File: config.mk
export PLATFORM = asap7
export DESIGN_NAME = qtree_match_wr
export DESIGN_NICKNAME = d
export VERILOG_FILES = /design/src/rtl/qtree_match_wr.sv
export SDC_FILE = /design/constraint.sdc
export NUM_CORES = 1
export LEC_CHECK = 0
export ABC_CLOCK_PERIOD_IN_PS = 740
export BUFFER_PORTS_ARGS = -buffer_cell BUFx2_ASAP7_75t_R
export CAP_MARGIN = 20
export CORE_MARGIN = 1.5
export CORE_UTILIZATION = 40
export CORNER = WC
export CTS_CLUSTER_SIZE = 25
export DETAILED_ROUTE_END_ITERATION = 7
export GPL_ROUTABILITY_DRIVEN = 0
export PLACE_DENSITY = 0.67
export SYNTH_ARGS = -nofsm -noshare
export SYNTH_HDL_FRONTEND = slang
export SYNTH_SLANG_ARGS = --single-unit
File: constraint.sdc
# times in ps, capacitances in fF
create_clock -name clk_i -period 740 [get_ports clk_i]
set_clock_uncertainty 15 [all_clocks]
set_input_delay 111 -clock clk_i [delete_from_list [all_inputs] [get_ports clk_i]]
set_output_delay 111 -clock clk_i [all_outputs]
set_load 2 [all_outputs]
File: src/rtl/qtree_match_wr.sv
// Write engine for one quadtree match stage: turns host WRITE/INVAL/ALLOC/CLEAR
// commands into per-slot RAM write strobes and keeps a shadow valid bitmap for ALLOC.
module qtree_match_wr #(
    parameter int A_WIDTH = 4,
    parameter int D_WIDTH = 16,
    parameter int D_CNT   = 4,
    parameter int S_WIDTH = $clog2(D_CNT)
) (
    input  logic               clk_i,
    input  logic               rst_n_i,
    input  logic               cmd_valid_i,
    output logic               cmd_ready_o,
    input  logic [1:0]         cmd_op_i,
    input  logic [A_WIDTH-1:0] cmd_addr_i,
    input  logic [S_WIDTH-1:0] cmd_slot_i,
    input  logic [D_WIDTH-1:0] cmd_value_i,
    output logic               wr_en_o,
    output logic [A_WIDTH-1:0] wr_addr_o,
    output logic [D_CNT-1:0]   wr_sel_o,
    output logic [D_WIDTH:0]   wr_data_o,
    output logic               done_o,
    output logic               err_o,
    output logic [S_WIDTH-1:0] rsp_slot_o
);

    localparam int                 ENTRIES   = 2 ** A_WIDTH;
    localparam logic [A_WIDTH-1:0] LAST_ADDR = A_WIDTH'(ENTRIES - 1);
    localparam logic [1:0]         OP_WRITE  = 2'b00;
    localparam logic [1:0]         OP_INVAL  = 2'b01;
    localparam logic [1:0]         OP_ALLOC  = 2'b10;
    localparam logic [1:0]         OP_CLEAR  = 2'b11;

    typedef enum logic [1:0] {
        ST_IDLE  = 2'b00,
        ST_ISSUE = 2'b01,
        ST_CLEAR = 2'b10
    } state_t;

    function automatic logic [D_CNT-1:0] slot_onehot(input logic [S_WIDTH-1:0] slot);
        logic [D_CNT-1:0] sel;
        for (int i = 0; i < D_CNT; i++) begin
            sel[i] = (S_WIDTH'(i) == slot);
        end
        return sel;
    endfunction

    // Returns {found, index} of the lowest clear bit.
    function automatic logic [S_WIDTH:0] lowest_free(input logic [D_CNT-1:0] used);
        logic [S_WIDTH:0] res;
        res = {1'b0, {S_WIDTH{1'b0}}};
        for (int i = D_CNT - 1; i >= 0; i--) begin
            res = used[i] ? res : {1'b1, S_WIDTH'(i)};
        end
        return res;
    endfunction

    state_t             state_r, state_s;
    logic               cmd_ready_r, cmd_ready_s;
    logic               wr_en_r, wr_en_s;
    logic [A_WIDTH-1:0] wr_addr_r, wr_addr_s;
    logic [D_CNT-1:0]   wr_sel_r, wr_sel_s;
    logic [D_WIDTH:0]   wr_data_r, wr_data_s;
    logic               done_r, done_s;
    logic               err_r, err_s;
    logic [S_WIDTH-1:0] rsp_slot_r, rsp_slot_s;
    logic [D_CNT-1:0]   shadow_r [ENTRIES];

    logic               accept_s;
    logic               slot_ok_s;
    logic [S_WIDTH:0]   free_s;
    logic               sh_set_s;
    logic               sh_val_s;
    logic               sh_clr_all_s;
    logic [S_WIDTH-1:0] sh_slot_s;

    assign accept_s  = cmd_valid_i && cmd_ready_r;
    assign slot_ok_s = int'(cmd_slot_i) < D_CNT;
    assign free_s    = lowest_free(shadow_r[cmd_addr_i]);

    // Next-state and next-output decode; every output is registered below.
    always_comb begin
        state_s      = state_r;
        cmd_ready_s  = 1'b0;
        wr_en_s      = 1'b0;
        wr_addr_s    = {A_WIDTH{1'b0}};
        wr_sel_s     = {D_CNT{1'b0}};
        wr_data_s    = {(D_WIDTH + 1){1'b0}};
        done_s       = 1'b0;
        err_s        = 1'b0;
        rsp_slot_s   = {S_WIDTH{1'b0}};
        sh_set_s     = 1'b0;
        sh_val_s     = 1'b0;
        sh_clr_all_s = 1'b0;
        sh_slot_s    = {S_WIDTH{1'b0}};
        case (state_r)
            ST_IDLE: begin
                if (accept_s) begin
                    case (cmd_op_i)
                        OP_WRITE, OP_INVAL: begin
                            state_s = ST_ISSUE;
                            done_s  = 1'b1;
                            if (slot_ok_s) begin
                                wr_en_s    = 1'b1;
                                wr_addr_s  = cmd_addr_i;
                                wr_sel_s   = slot_onehot(cmd_slot_i);
                                wr_data_s  = (cmd_op_i == OP_WRITE) ? {1'b1, cmd_value_i}
                                                                    : {(D_WIDTH + 1){1'b0}};
                                rsp_slot_s = cmd_slot_i;
                                sh_set_s   = 1'b1;
                                sh_val_s   = (cmd_op_i == OP_WRITE);
                                sh_slot_s  = cmd_slot_i;
                            end else begin
                                err_s = 1'b1;
                            end
                        end
                        OP_ALLOC: begin
                            state_s = ST_ISSUE;
                            done_s  = 1'b1;
                            if (free_s[S_WIDTH]) begin
                                wr_en_s    = 1'b1;
                                wr_addr_s  = cmd_addr_i;
                                wr_sel_s   = slot_onehot(free_s[S_WIDTH-1:0]);
                                wr_data_s  = {1'b1, cmd_value_i};
                                rsp_slot_s = free_s[S_WIDTH-1:0];
                                sh_set_s   = 1'b1;
                                sh_val_s   = 1'b1;
                                sh_slot_s  = free_s[S_WIDTH-1:0];
                            end else begin
                                err_s = 1'b1;
                            end
                        end
                        OP_CLEAR: begin
                            state_s      = ST_CLEAR;
                            wr_en_s      = 1'b1;
                            wr_sel_s     = {D_CNT{1'b1}};
                            done_s       = (LAST_ADDR == {A_WIDTH{1'b0}});
                            sh_clr_all_s = 1'b1;
                        end
                        default: begin
                            state_s = ST_IDLE;
                        end
                    endcase
                end else begin
                    cmd_ready_s = 1'b1;
                end
            end
            ST_ISSUE: begin
                state_s     = ST_IDLE;
                cmd_ready_s = 1'b1;
            end
            ST_CLEAR: begin
                // The sweep address lives in wr_addr_r; stop after the last entry.
                if (wr_addr_r == LAST_ADDR) begin
                    state_s     = ST_IDLE;
                    cmd_ready_s = 1'b1;
                end else begin
                    wr_en_s   = 1'b1;
                    wr_addr_s = wr_addr_r + {{(A_WIDTH - 1){1'b0}}, 1'b1};
                    wr_sel_s  = {D_CNT{1'b1}};
                    done_s    = (wr_addr_s == LAST_ADDR);
                end
            end
            default: begin
                state_s = ST_IDLE;
            end
        endcase
    end

    // FSM state and registered outputs.
    always_ff @(posedge clk_i or negedge rst_n_i) begin
        if (!rst_n_i) begin
            state_r     <= ST_IDLE;
            cmd_ready_r <= 1'b0;
            wr_en_r     <= 1'b0;
            wr_addr_r   <= {A_WIDTH{1'b0}};
            wr_sel_r    <= {D_CNT{1'b0}};
            wr_data_r   <= {(D_WIDTH + 1){1'b0}};
            done_r      <= 1'b0;
            err_r       <= 1'b0;
            rsp_slot_r  <= {S_WIDTH{1'b0}};
        end else begin
            state_r     <= state_s;
            cmd_ready_r <= cmd_ready_s;
            wr_en_r     <= wr_en_s;
            wr_addr_r   <= wr_addr_s;
            wr_sel_r    <= wr_sel_s;
            wr_data_r   <= wr_data_s;
            done_r      <= done_s;
            err_r       <= err_s;
            rsp_slot_r  <= rsp_slot_s;
        end
    end

    // Shadow valid bitmap: whole-array wipe on CLEAR accept, single-bit update otherwise.
    always_ff @(posedge clk_i or negedge rst_n_i) begin
        if (!rst_n_i) begin
            for (int i = 0; i < ENTRIES; i++) begin
                shadow_r[i] <= {D_CNT{1'b0}};
            end
        end else if (sh_clr_all_s) begin
            for (int i = 0; i < ENTRIES; i++) begin
                shadow_r[i] <= {D_CNT{1'b0}};
            end
        end else if (sh_set_s) begin
            shadow_r[cmd_addr_i][sh_slot_s] <= sh_val_s;
        end
    end

    assign cmd_ready_o = cmd_ready_r;
    assign wr_en_o     = wr_en_r;
    assign wr_addr_o   = wr_addr_r;
    assign wr_sel_o    = wr_sel_r;
    assign wr_data_o   = wr_data_r;
    assign done_o      = done_r;
    assign err_o       = err_r;
    assign rsp_slot_o  = rsp_slot_r;

endmodule

==> impl_metrics.tcl, run 1 <==
set metrics [dict create \
    start_util 0.4089 \
    cp.required_ps 797 \
    hold_violations 0 \
    timing.hold.ws_ps 15.66 \
    fin_nets 803 \
    r2r-end "shadow_r[23]" \
    synth-async-reset-ratio 1.000 \
    r2r_slack_ps 99 \
    drc 0 \
    worst_pin_slew_ps 212.7 \
    yosysWarningCount 1 \
    die_w_um 17.60 \
    holdCritPathClass "input port to register" \
    detail-route-antenna-nets 0 \
    synth_top_area_share 0.4310 \
    totalPowerFinal_mw 0.3863 \
    setup_viol 0 \
    r2r-start "shadow_r[8]" \
    cp_common_cell "OA211x2" \
    post-cts-setup-buffers 0 \
    syn_area_um2 85.32 \
    fin_crit_sh 0.8661 \
    cpMaxStageDelayCell "DFFASRHQNx1" \
    synthFlopType "DFFASRHQNx1" \
    synth_fa_ha_area_frac 0 \
    diodes 0 \
    io_pins 58 \
    synth_comb_area_leader "simple AND/OR/NAND/NOR gates" \
    path_buf_inv 2 \
    fin_area_um2 97.80 \
    nFillCells 1119 \
    finalSetupTns_ps 0 \
    num_vias 6165 \
    clk_latency_ps 101 \
    min-delay-start "cmd_value_i[2]" \
    drtIter0Drc 217 \
    cts_made_buffers 9 \
    syn_avg_cell_area_um2 0.1354 \
    slowest_delay_ps 104 \
    reg2regPathDepth 11 \
    cp_cell_sequence "NAND2x1, OA211x2, OR3x1, OA211x2, OA211x2, AO221x1, BUFx2, NAND2x1, BUFx2, OR4x1, AND2x2" \
    hold_path_end "wr_data_o[2]" \
    dpl_cell_area_um2 96.07 \
    register_area_um2 36.77 \
    drv_cap 0 \
    postSynthCellCount 630 \
    core_um2 208.6 \
    seq_area_frac_synth 0.4310 \
    dp_hpwl_um 1312 \
    peakVddDrop_uv 1376 \
    drt_wl_total_um 1836 \
    cts_resized 0 \
    drv_slew 0 \
    synth-seq-cells 97 \
    dr.pass1.iters 4 \
    post_drt_wl_per_cell_um 2.070 \
    synth_area_leaders "DFFASRHQNx1, AOI211x1, OA211x2" \
    htree_levels 3 \
    syn2layout_area_growth_pct 14.63 \
    cts-root-buf "BUFx4" \
    cp_max_fo 6 \
    fin_crit_ps 640.9 \
    clkSlewWorstSetupHoldPaths_ps 50 \
    std_cell_rows 53 \
    cts_buffer_depth 2 \
    slew_headroom 0.3354 \
    drive_gt1_frac 0.3265 \
    grt_max_degree 52 \
    die_area_um2 309.9 \
    critPathKind "register to register" \
    utilization 0.4688 \
    grt_use_total 0.07219 \
    via_per_inst 6.950 \
    worstPathArrival_ps 697 \
    multiInputGateArea_um2 40.34 \
    run_status "completed" \
    ys_types 30 \
    gr-total-overflow 0 \
    end_kind "register" \
    fmax_mhz 1560 \
    port_buffers 57 \
    synth_largest_area_cell "DFFASRHQNx1" \
    p_leak_nw 972.7 \
    crit_path_start_kind "register" \
    hold_path_depth 2 \
    grt_pass1_vias 5446 \
    critPathTopFamily "compound AO/OA/AOI/OAI gates" \
    die_h_um 17.60 \
    grt_pass1_wl_um 2868 \
    numClockSinks 97 \
    synthXorXnorAreaFrac 0.001880 \
    yosys.area_share.simple 0.2534 \
    cts_hold_buf 0 \
    rsz0062_at_grt "no" \
    powerDensity_nw_per_um2 3949 \
    tritoncts "built" \
    synth_compound_area_frac 0.2175 \
]
## worst register-to-register path, delay by kind of cell, from the launching register on
| family | cells | stage delay (ps) |
|---|---|---|
| buffers and inverters | 2 | 103 |
| DFF | 1 | 104 |
| and+or+nand+nor | 5 | 176 |
| AOI/OAI and AO/OA | 4 | 215 |
## power breakdown
part	switching [mW]	internal, mW
Clock	0.0452	0.0260
Combinational	0.0717	0.0752
Sequential	0.0234	0.144
## metal layers
layer / routed length (µm) / track usage
M2: 739 / 0.1785
M3: 865 / 0.1409
M4: 188 / 0.01541
M5: 43 / 0.01800
M6: 0 / 0
M7: 0 / 0
## cell type report
cell class,instances,area share
multi-input combinational,387,0.4125
sequential,97,0.3760
timing repair buffer,88,0.07543
inverter,96,0.04338
tie,97,0.04338
tap,106,0.03160
clock buffer,10,0.01148
clock inverter,6,0.006261
## cell families after synthesis
kind of cell / Yosys count
compound gates: 144
other cells: 1
buf+inv: 145
flops: 97
xor+xnor: 1
simple gates: 242
## cells in the mapped netlist, types with 2 or more instances
cell,instances
OA211x2,45
NAND3x1,2
AO21x1,22
AO221x1,2
AOI211x1,40
BUFx6f,3
OA33x2,3
NOR2x1,14
OR2x2,39
DFFASRHQNx1,97
AO32x1,16
OAI22x1,3
OA21x2,11
AND4x1,2
OR4x1,12
AOI21x1,2
INVx1,94
AND2x2,50
BUFx3,6
OR3x1,13
BUFx2,39
AND3x1,56
NAND2x1,52
## state kept, by name, indices dropped and copies added (netlist names)
name	flops
wr_sel_o	4
wr_data_o	17
cmd_ready_o	1
wr_addr_o	4
rsp_slot_o	2
state_r	2
shadow_r	64
wr_en_o	1
done_o	1
err_o	1
## stage by stage
| step | cells | worst slack [ps] |
|---|---|---|
| floorplan | 726 | 31.55 |
| global placement | 871 | 15.34 |
| detailed placement | 871 | 12.35 |
| CTS | 887 | 104.1 |
| global route | 887 | 84.90 |
| finish | 887 | 99.12 |
## how the worst max path moves through the flow
stage	start	to	slack, ps	depth (start not counted)
after global placement	cmd_addr_i[0]	shadow_r[48]	15	12
after global routing	shadow_r[8]	shadow_r[42]	85	11
after CTS	shadow_r[8]	shadow_r[42]	104	11
after detailed placement	cmd_addr_i[0]	shadow_r[2]	12	13
final	shadow_r[8]	shadow_r[23]	99	11
after floorplan	cmd_addr_i[1]	shadow_r[32]	32	13
## cells in the final DEF, fill, tap and decap left out, drive strengths merged, types with 16 or more instances in the layout
master	Yosys	layout
AND2	50	50
TIEHI	1	97
AOI211	40	40
OA211	45	45
DFFASRHQN	97	97
BUF	49	98
AO21	22	22
INV	96	102
NAND2	52	52
AO32	16	16
OR2	39	39
AND3	56	56
(Power assumes the default switching activity.)
==> run 2: changes to the inputs <==
--- a/config.mk
+++ b/config.mk
@@ -5,6 +5,7 @@
 export SDC_FILE = /design/constraint.sdc
 export NUM_CORES = 1
 export LEC_CHECK = 0
+export ABC_AREA = 1
 export ABC_CLOCK_PERIOD_IN_PS = 740
 export BUFFER_PORTS_ARGS = -buffer_cell BUFx2_ASAP7_75t_R
 export CAP_MARGIN = 20
@@ -14,7 +15,6 @@
 export CTS_CLUSTER_SIZE = 25
 export DETAILED_ROUTE_END_ITERATION = 7
 export GPL_ROUTABILITY_DRIVEN = 0
-export PLACE_DENSITY = 0.67
 export SYNTH_ARGS = -nofsm -noshare
 export SYNTH_HDL_FRONTEND = slang
 export SYNTH_SLANG_ARGS = --single-unit
==> impl_metrics.tcl, run 2 <==
set metrics [dict create \
    core_um2 225.3 \
    cts_buffer_depth 2 \
    m4_usage 0.01585 \
    cts_resized 0 \
    cts-root-buf "BUFx4" \
    drv_slew 0 \
    cts_hold_buf 0 \
    start_util 0.4105 \
    syn_avg_cell_area_um2 0.1308 \
    tritoncts "built" \
    layout_commonest_cell "INVx1" \
    grt_use_m2 0.1895 \
    finalSetupTns_ps 0 \
    fmax_mhz 1639 \
    ys_types 33 \
    drc 0 \
    crit_path_start_kind "input port" \
    internal_power_mw 0.2258 \
    cp.required_ps 797 \
    cts_made_buffers 9 \
    end_kind "register" \
    post-cts-setup-buffers 0 \
    die_w_um 18.21 \
    drt_wl_total_um 2021 \
    yosysWarningCount 1 \
    numClockSinks 97 \
    register_area_um2 36.77 \
    htree_levels 3 \
    dp_cells 950 \
    r2r-start "shadow_r[25]" \
    powerDensity_nw_per_um2 3797 \
    grt_pass1_vias 5567 \
    synth-async-reset-ratio 1.000 \
    fin_crit_sh 0.8244 \
    drtIter0Drc 132 \
    nFillCells 1244 \
    worst_pin_slew_ps 264.4 \
    p_leak_nw 1013 \
    seq_area_frac_synth 0.3975 \
    die_h_um 18.21 \
    drive_gt1_frac 0.1857 \
    gr-total-overflow 0 \
    yosys.cell_count.top_type "INVx1" \
    io_pins 58 \
    dr.pass1.iters 4 \
    detail-route-antenna-nets 0 \
    cp_max_fo 25 \
    std_cell_rows 55 \
    fin_cells 966 \
    diodes 0 \
    largest_reg_flops 64 \
    clk_latency_ps 102 \
    synth-seq-cells 97 \
    die_area_um2 331.5 \
    rsz0062_at_grt "no" \
    setup_viol 0 \
    clkSlewWorstSetupHoldPaths_ps 50 \
    fin_crit_ps 610.1 \
    synth_commonest_cells "INVx1, NOR2x1, DFFASRHQNx1" \
    top_register "shadow_r" \
    top_usage_layer "M2" \
    p_sw_frac 0.4223 \
    multiInputGateArea_um2 45.31 \
    p_sw_mw 0.1658 \
    worstPathArrival_ps 667 \
    slew_headroom 0.1738 \
    fin_nets 878 \
    grt_pass1_wl_um 3135 \
    min-delay-start "cmd_value_i[9]" \
    drv_cap 0 \
    synth_largest_area_cell "DFFASRHQNx1" \
    run_status "completed" \
    power_frac_seq 0.398 \
    num_vias 6298 \
    syn2layout_area_growth_pct 11.79 \
    syn_area_um2 92.50 \
    hold_violations 0 \
    power.share.combinational 0.424 \
    startpoint "cmd_addr_i[0]" \
    postSynthCellCount 707 \
    via_per_inst 6.520 \
    layout_common_cells "INVx1, NOR2x1, DFFASRHQNx1, TIEHIx1, NAND2x1" \
    grt_use_total 0.07555 \
    dp_hpwl_um 1441 \
    synth_top_area_share 0.3975 \
    grt_max_degree 70 \
    holdCritPathClass "input port to register" \
    port_buffers 57 \
    use_m3 0.1465 \
    p_clk_frac 0.178 \
    critPathKind "input port to register" \
    peakVddDrop_uv 1207 \
    synthFlopType "DFFASRHQNx1" \
    synth_area_leaders "DFFASRHQNx1, NOR2x1, NAND2x1" \
    post_drt_wl_per_cell_um 2.092 \
    r2r_slack_ps 134 \
]
run 2: changes by cell type after synthesis, moves of 20 or more:
| cell | previous run | this run |
|---|---|---|
| AOI22x1 | 0 | 33 |
| OAI21x1 | 0 | 46 |
| AOI211x1 | 40 | 1 |
| OA211x2 | 45 | 0 |
| NAND2x1 | 52 | 82 |
| NOR2x1 | 14 | 102 |
| AOI21x1 | 2 | 37 |
| OR2x2 | 39 | 11 |
| AND3x1 | 56 | 36 |
run 2: final timing paths:
kind                                 to  depth (start not counted)
max                        shadow_r[33]                         15
min                        wr_data_o[9]                          2
max reg2reg                shadow_r[61]                         14
min reg2reg                shadow_r[36]                          3
max in group asynchronous  shadow_r[62]                          2
min in group asynchronous  shadow_r[27]                          1
run 2: area by class of cell:
| cell class | count | share of cell area |
|---|---|---|
| multi-input combinational | 451 | 0.4382 |
| sequential | 97 | 0.3556 |
| tie | 97 | 0.04103 |
| tap | 110 | 0.03102 |
| inverter | 119 | 0.05288 |
| timing repair buffer | 76 | 0.05922 |
| clock buffer | 9 | 0.008883 |
| clock inverter | 7 | 0.01311 |
run 2: critical path, cell delays in order:
cell and delay, ps:
BUFx3 43, BUFx2 73, NAND2x1 27, AOI21x1 21, OAI21x1 21, NAND2x1 35, NOR2x2 32, INVx2 19
NAND2x1 21, OAI21x1 36, NAND2x1 36, NAND2x2 50, INVx3 60, AO21x1 52, NAND2x1 19
run 2: per-stage QoR:
stage,instance area (µm²),utilization,worst slack [ps],hold WS [ps],total power [mW]
2_1_floorplan,96.69,-,117.0,67.75,0.3001
3_3_place_gp,101.1,0.4488,33.14,90.86,0.3257
3_5_place_dp,101.1,0.4488,26.30,90.13,0.3260
4_1_cts,103.4,0.4589,138.8,11.27,0.3951
5_1_grt,103.4,0.4589,103.7,5.689,0.4096
6_report,103.4,0.4589,129.9,14.37,0.3926
run 2: kinds of logic (layout without fill, tap and decap cells):
family                 after synthesis  count (layout)  share of synthesized area
and+or+nand+nor                    293             293                     0.2881
other                                1              97                  0.0004729
buffers and inverters              158             211                     0.1121
DFF                                 97              97                     0.3975
AOI/OAI and AO/OA                  158             158                     0.2018
run 2: power groups by stage:
stage	Sequential [mW]	Clock, mW	Combinational, mW
final	0.156	0.0700	0.166
after global placement	0.159	0	0.166
after floorplan	0.156	0	0.144
after global routing	0.158	0.0754	0.176
after detailed placement	0.159	0	0.167
after CTS	0.156	0.0716	0.167
run 2: routing by layer:
layer	up-vias	wire, µm
M1	2418	-
M2	3564	848
M3	276	984
M4	40	144
M5	0	43
M6	0	0
M7	-	0
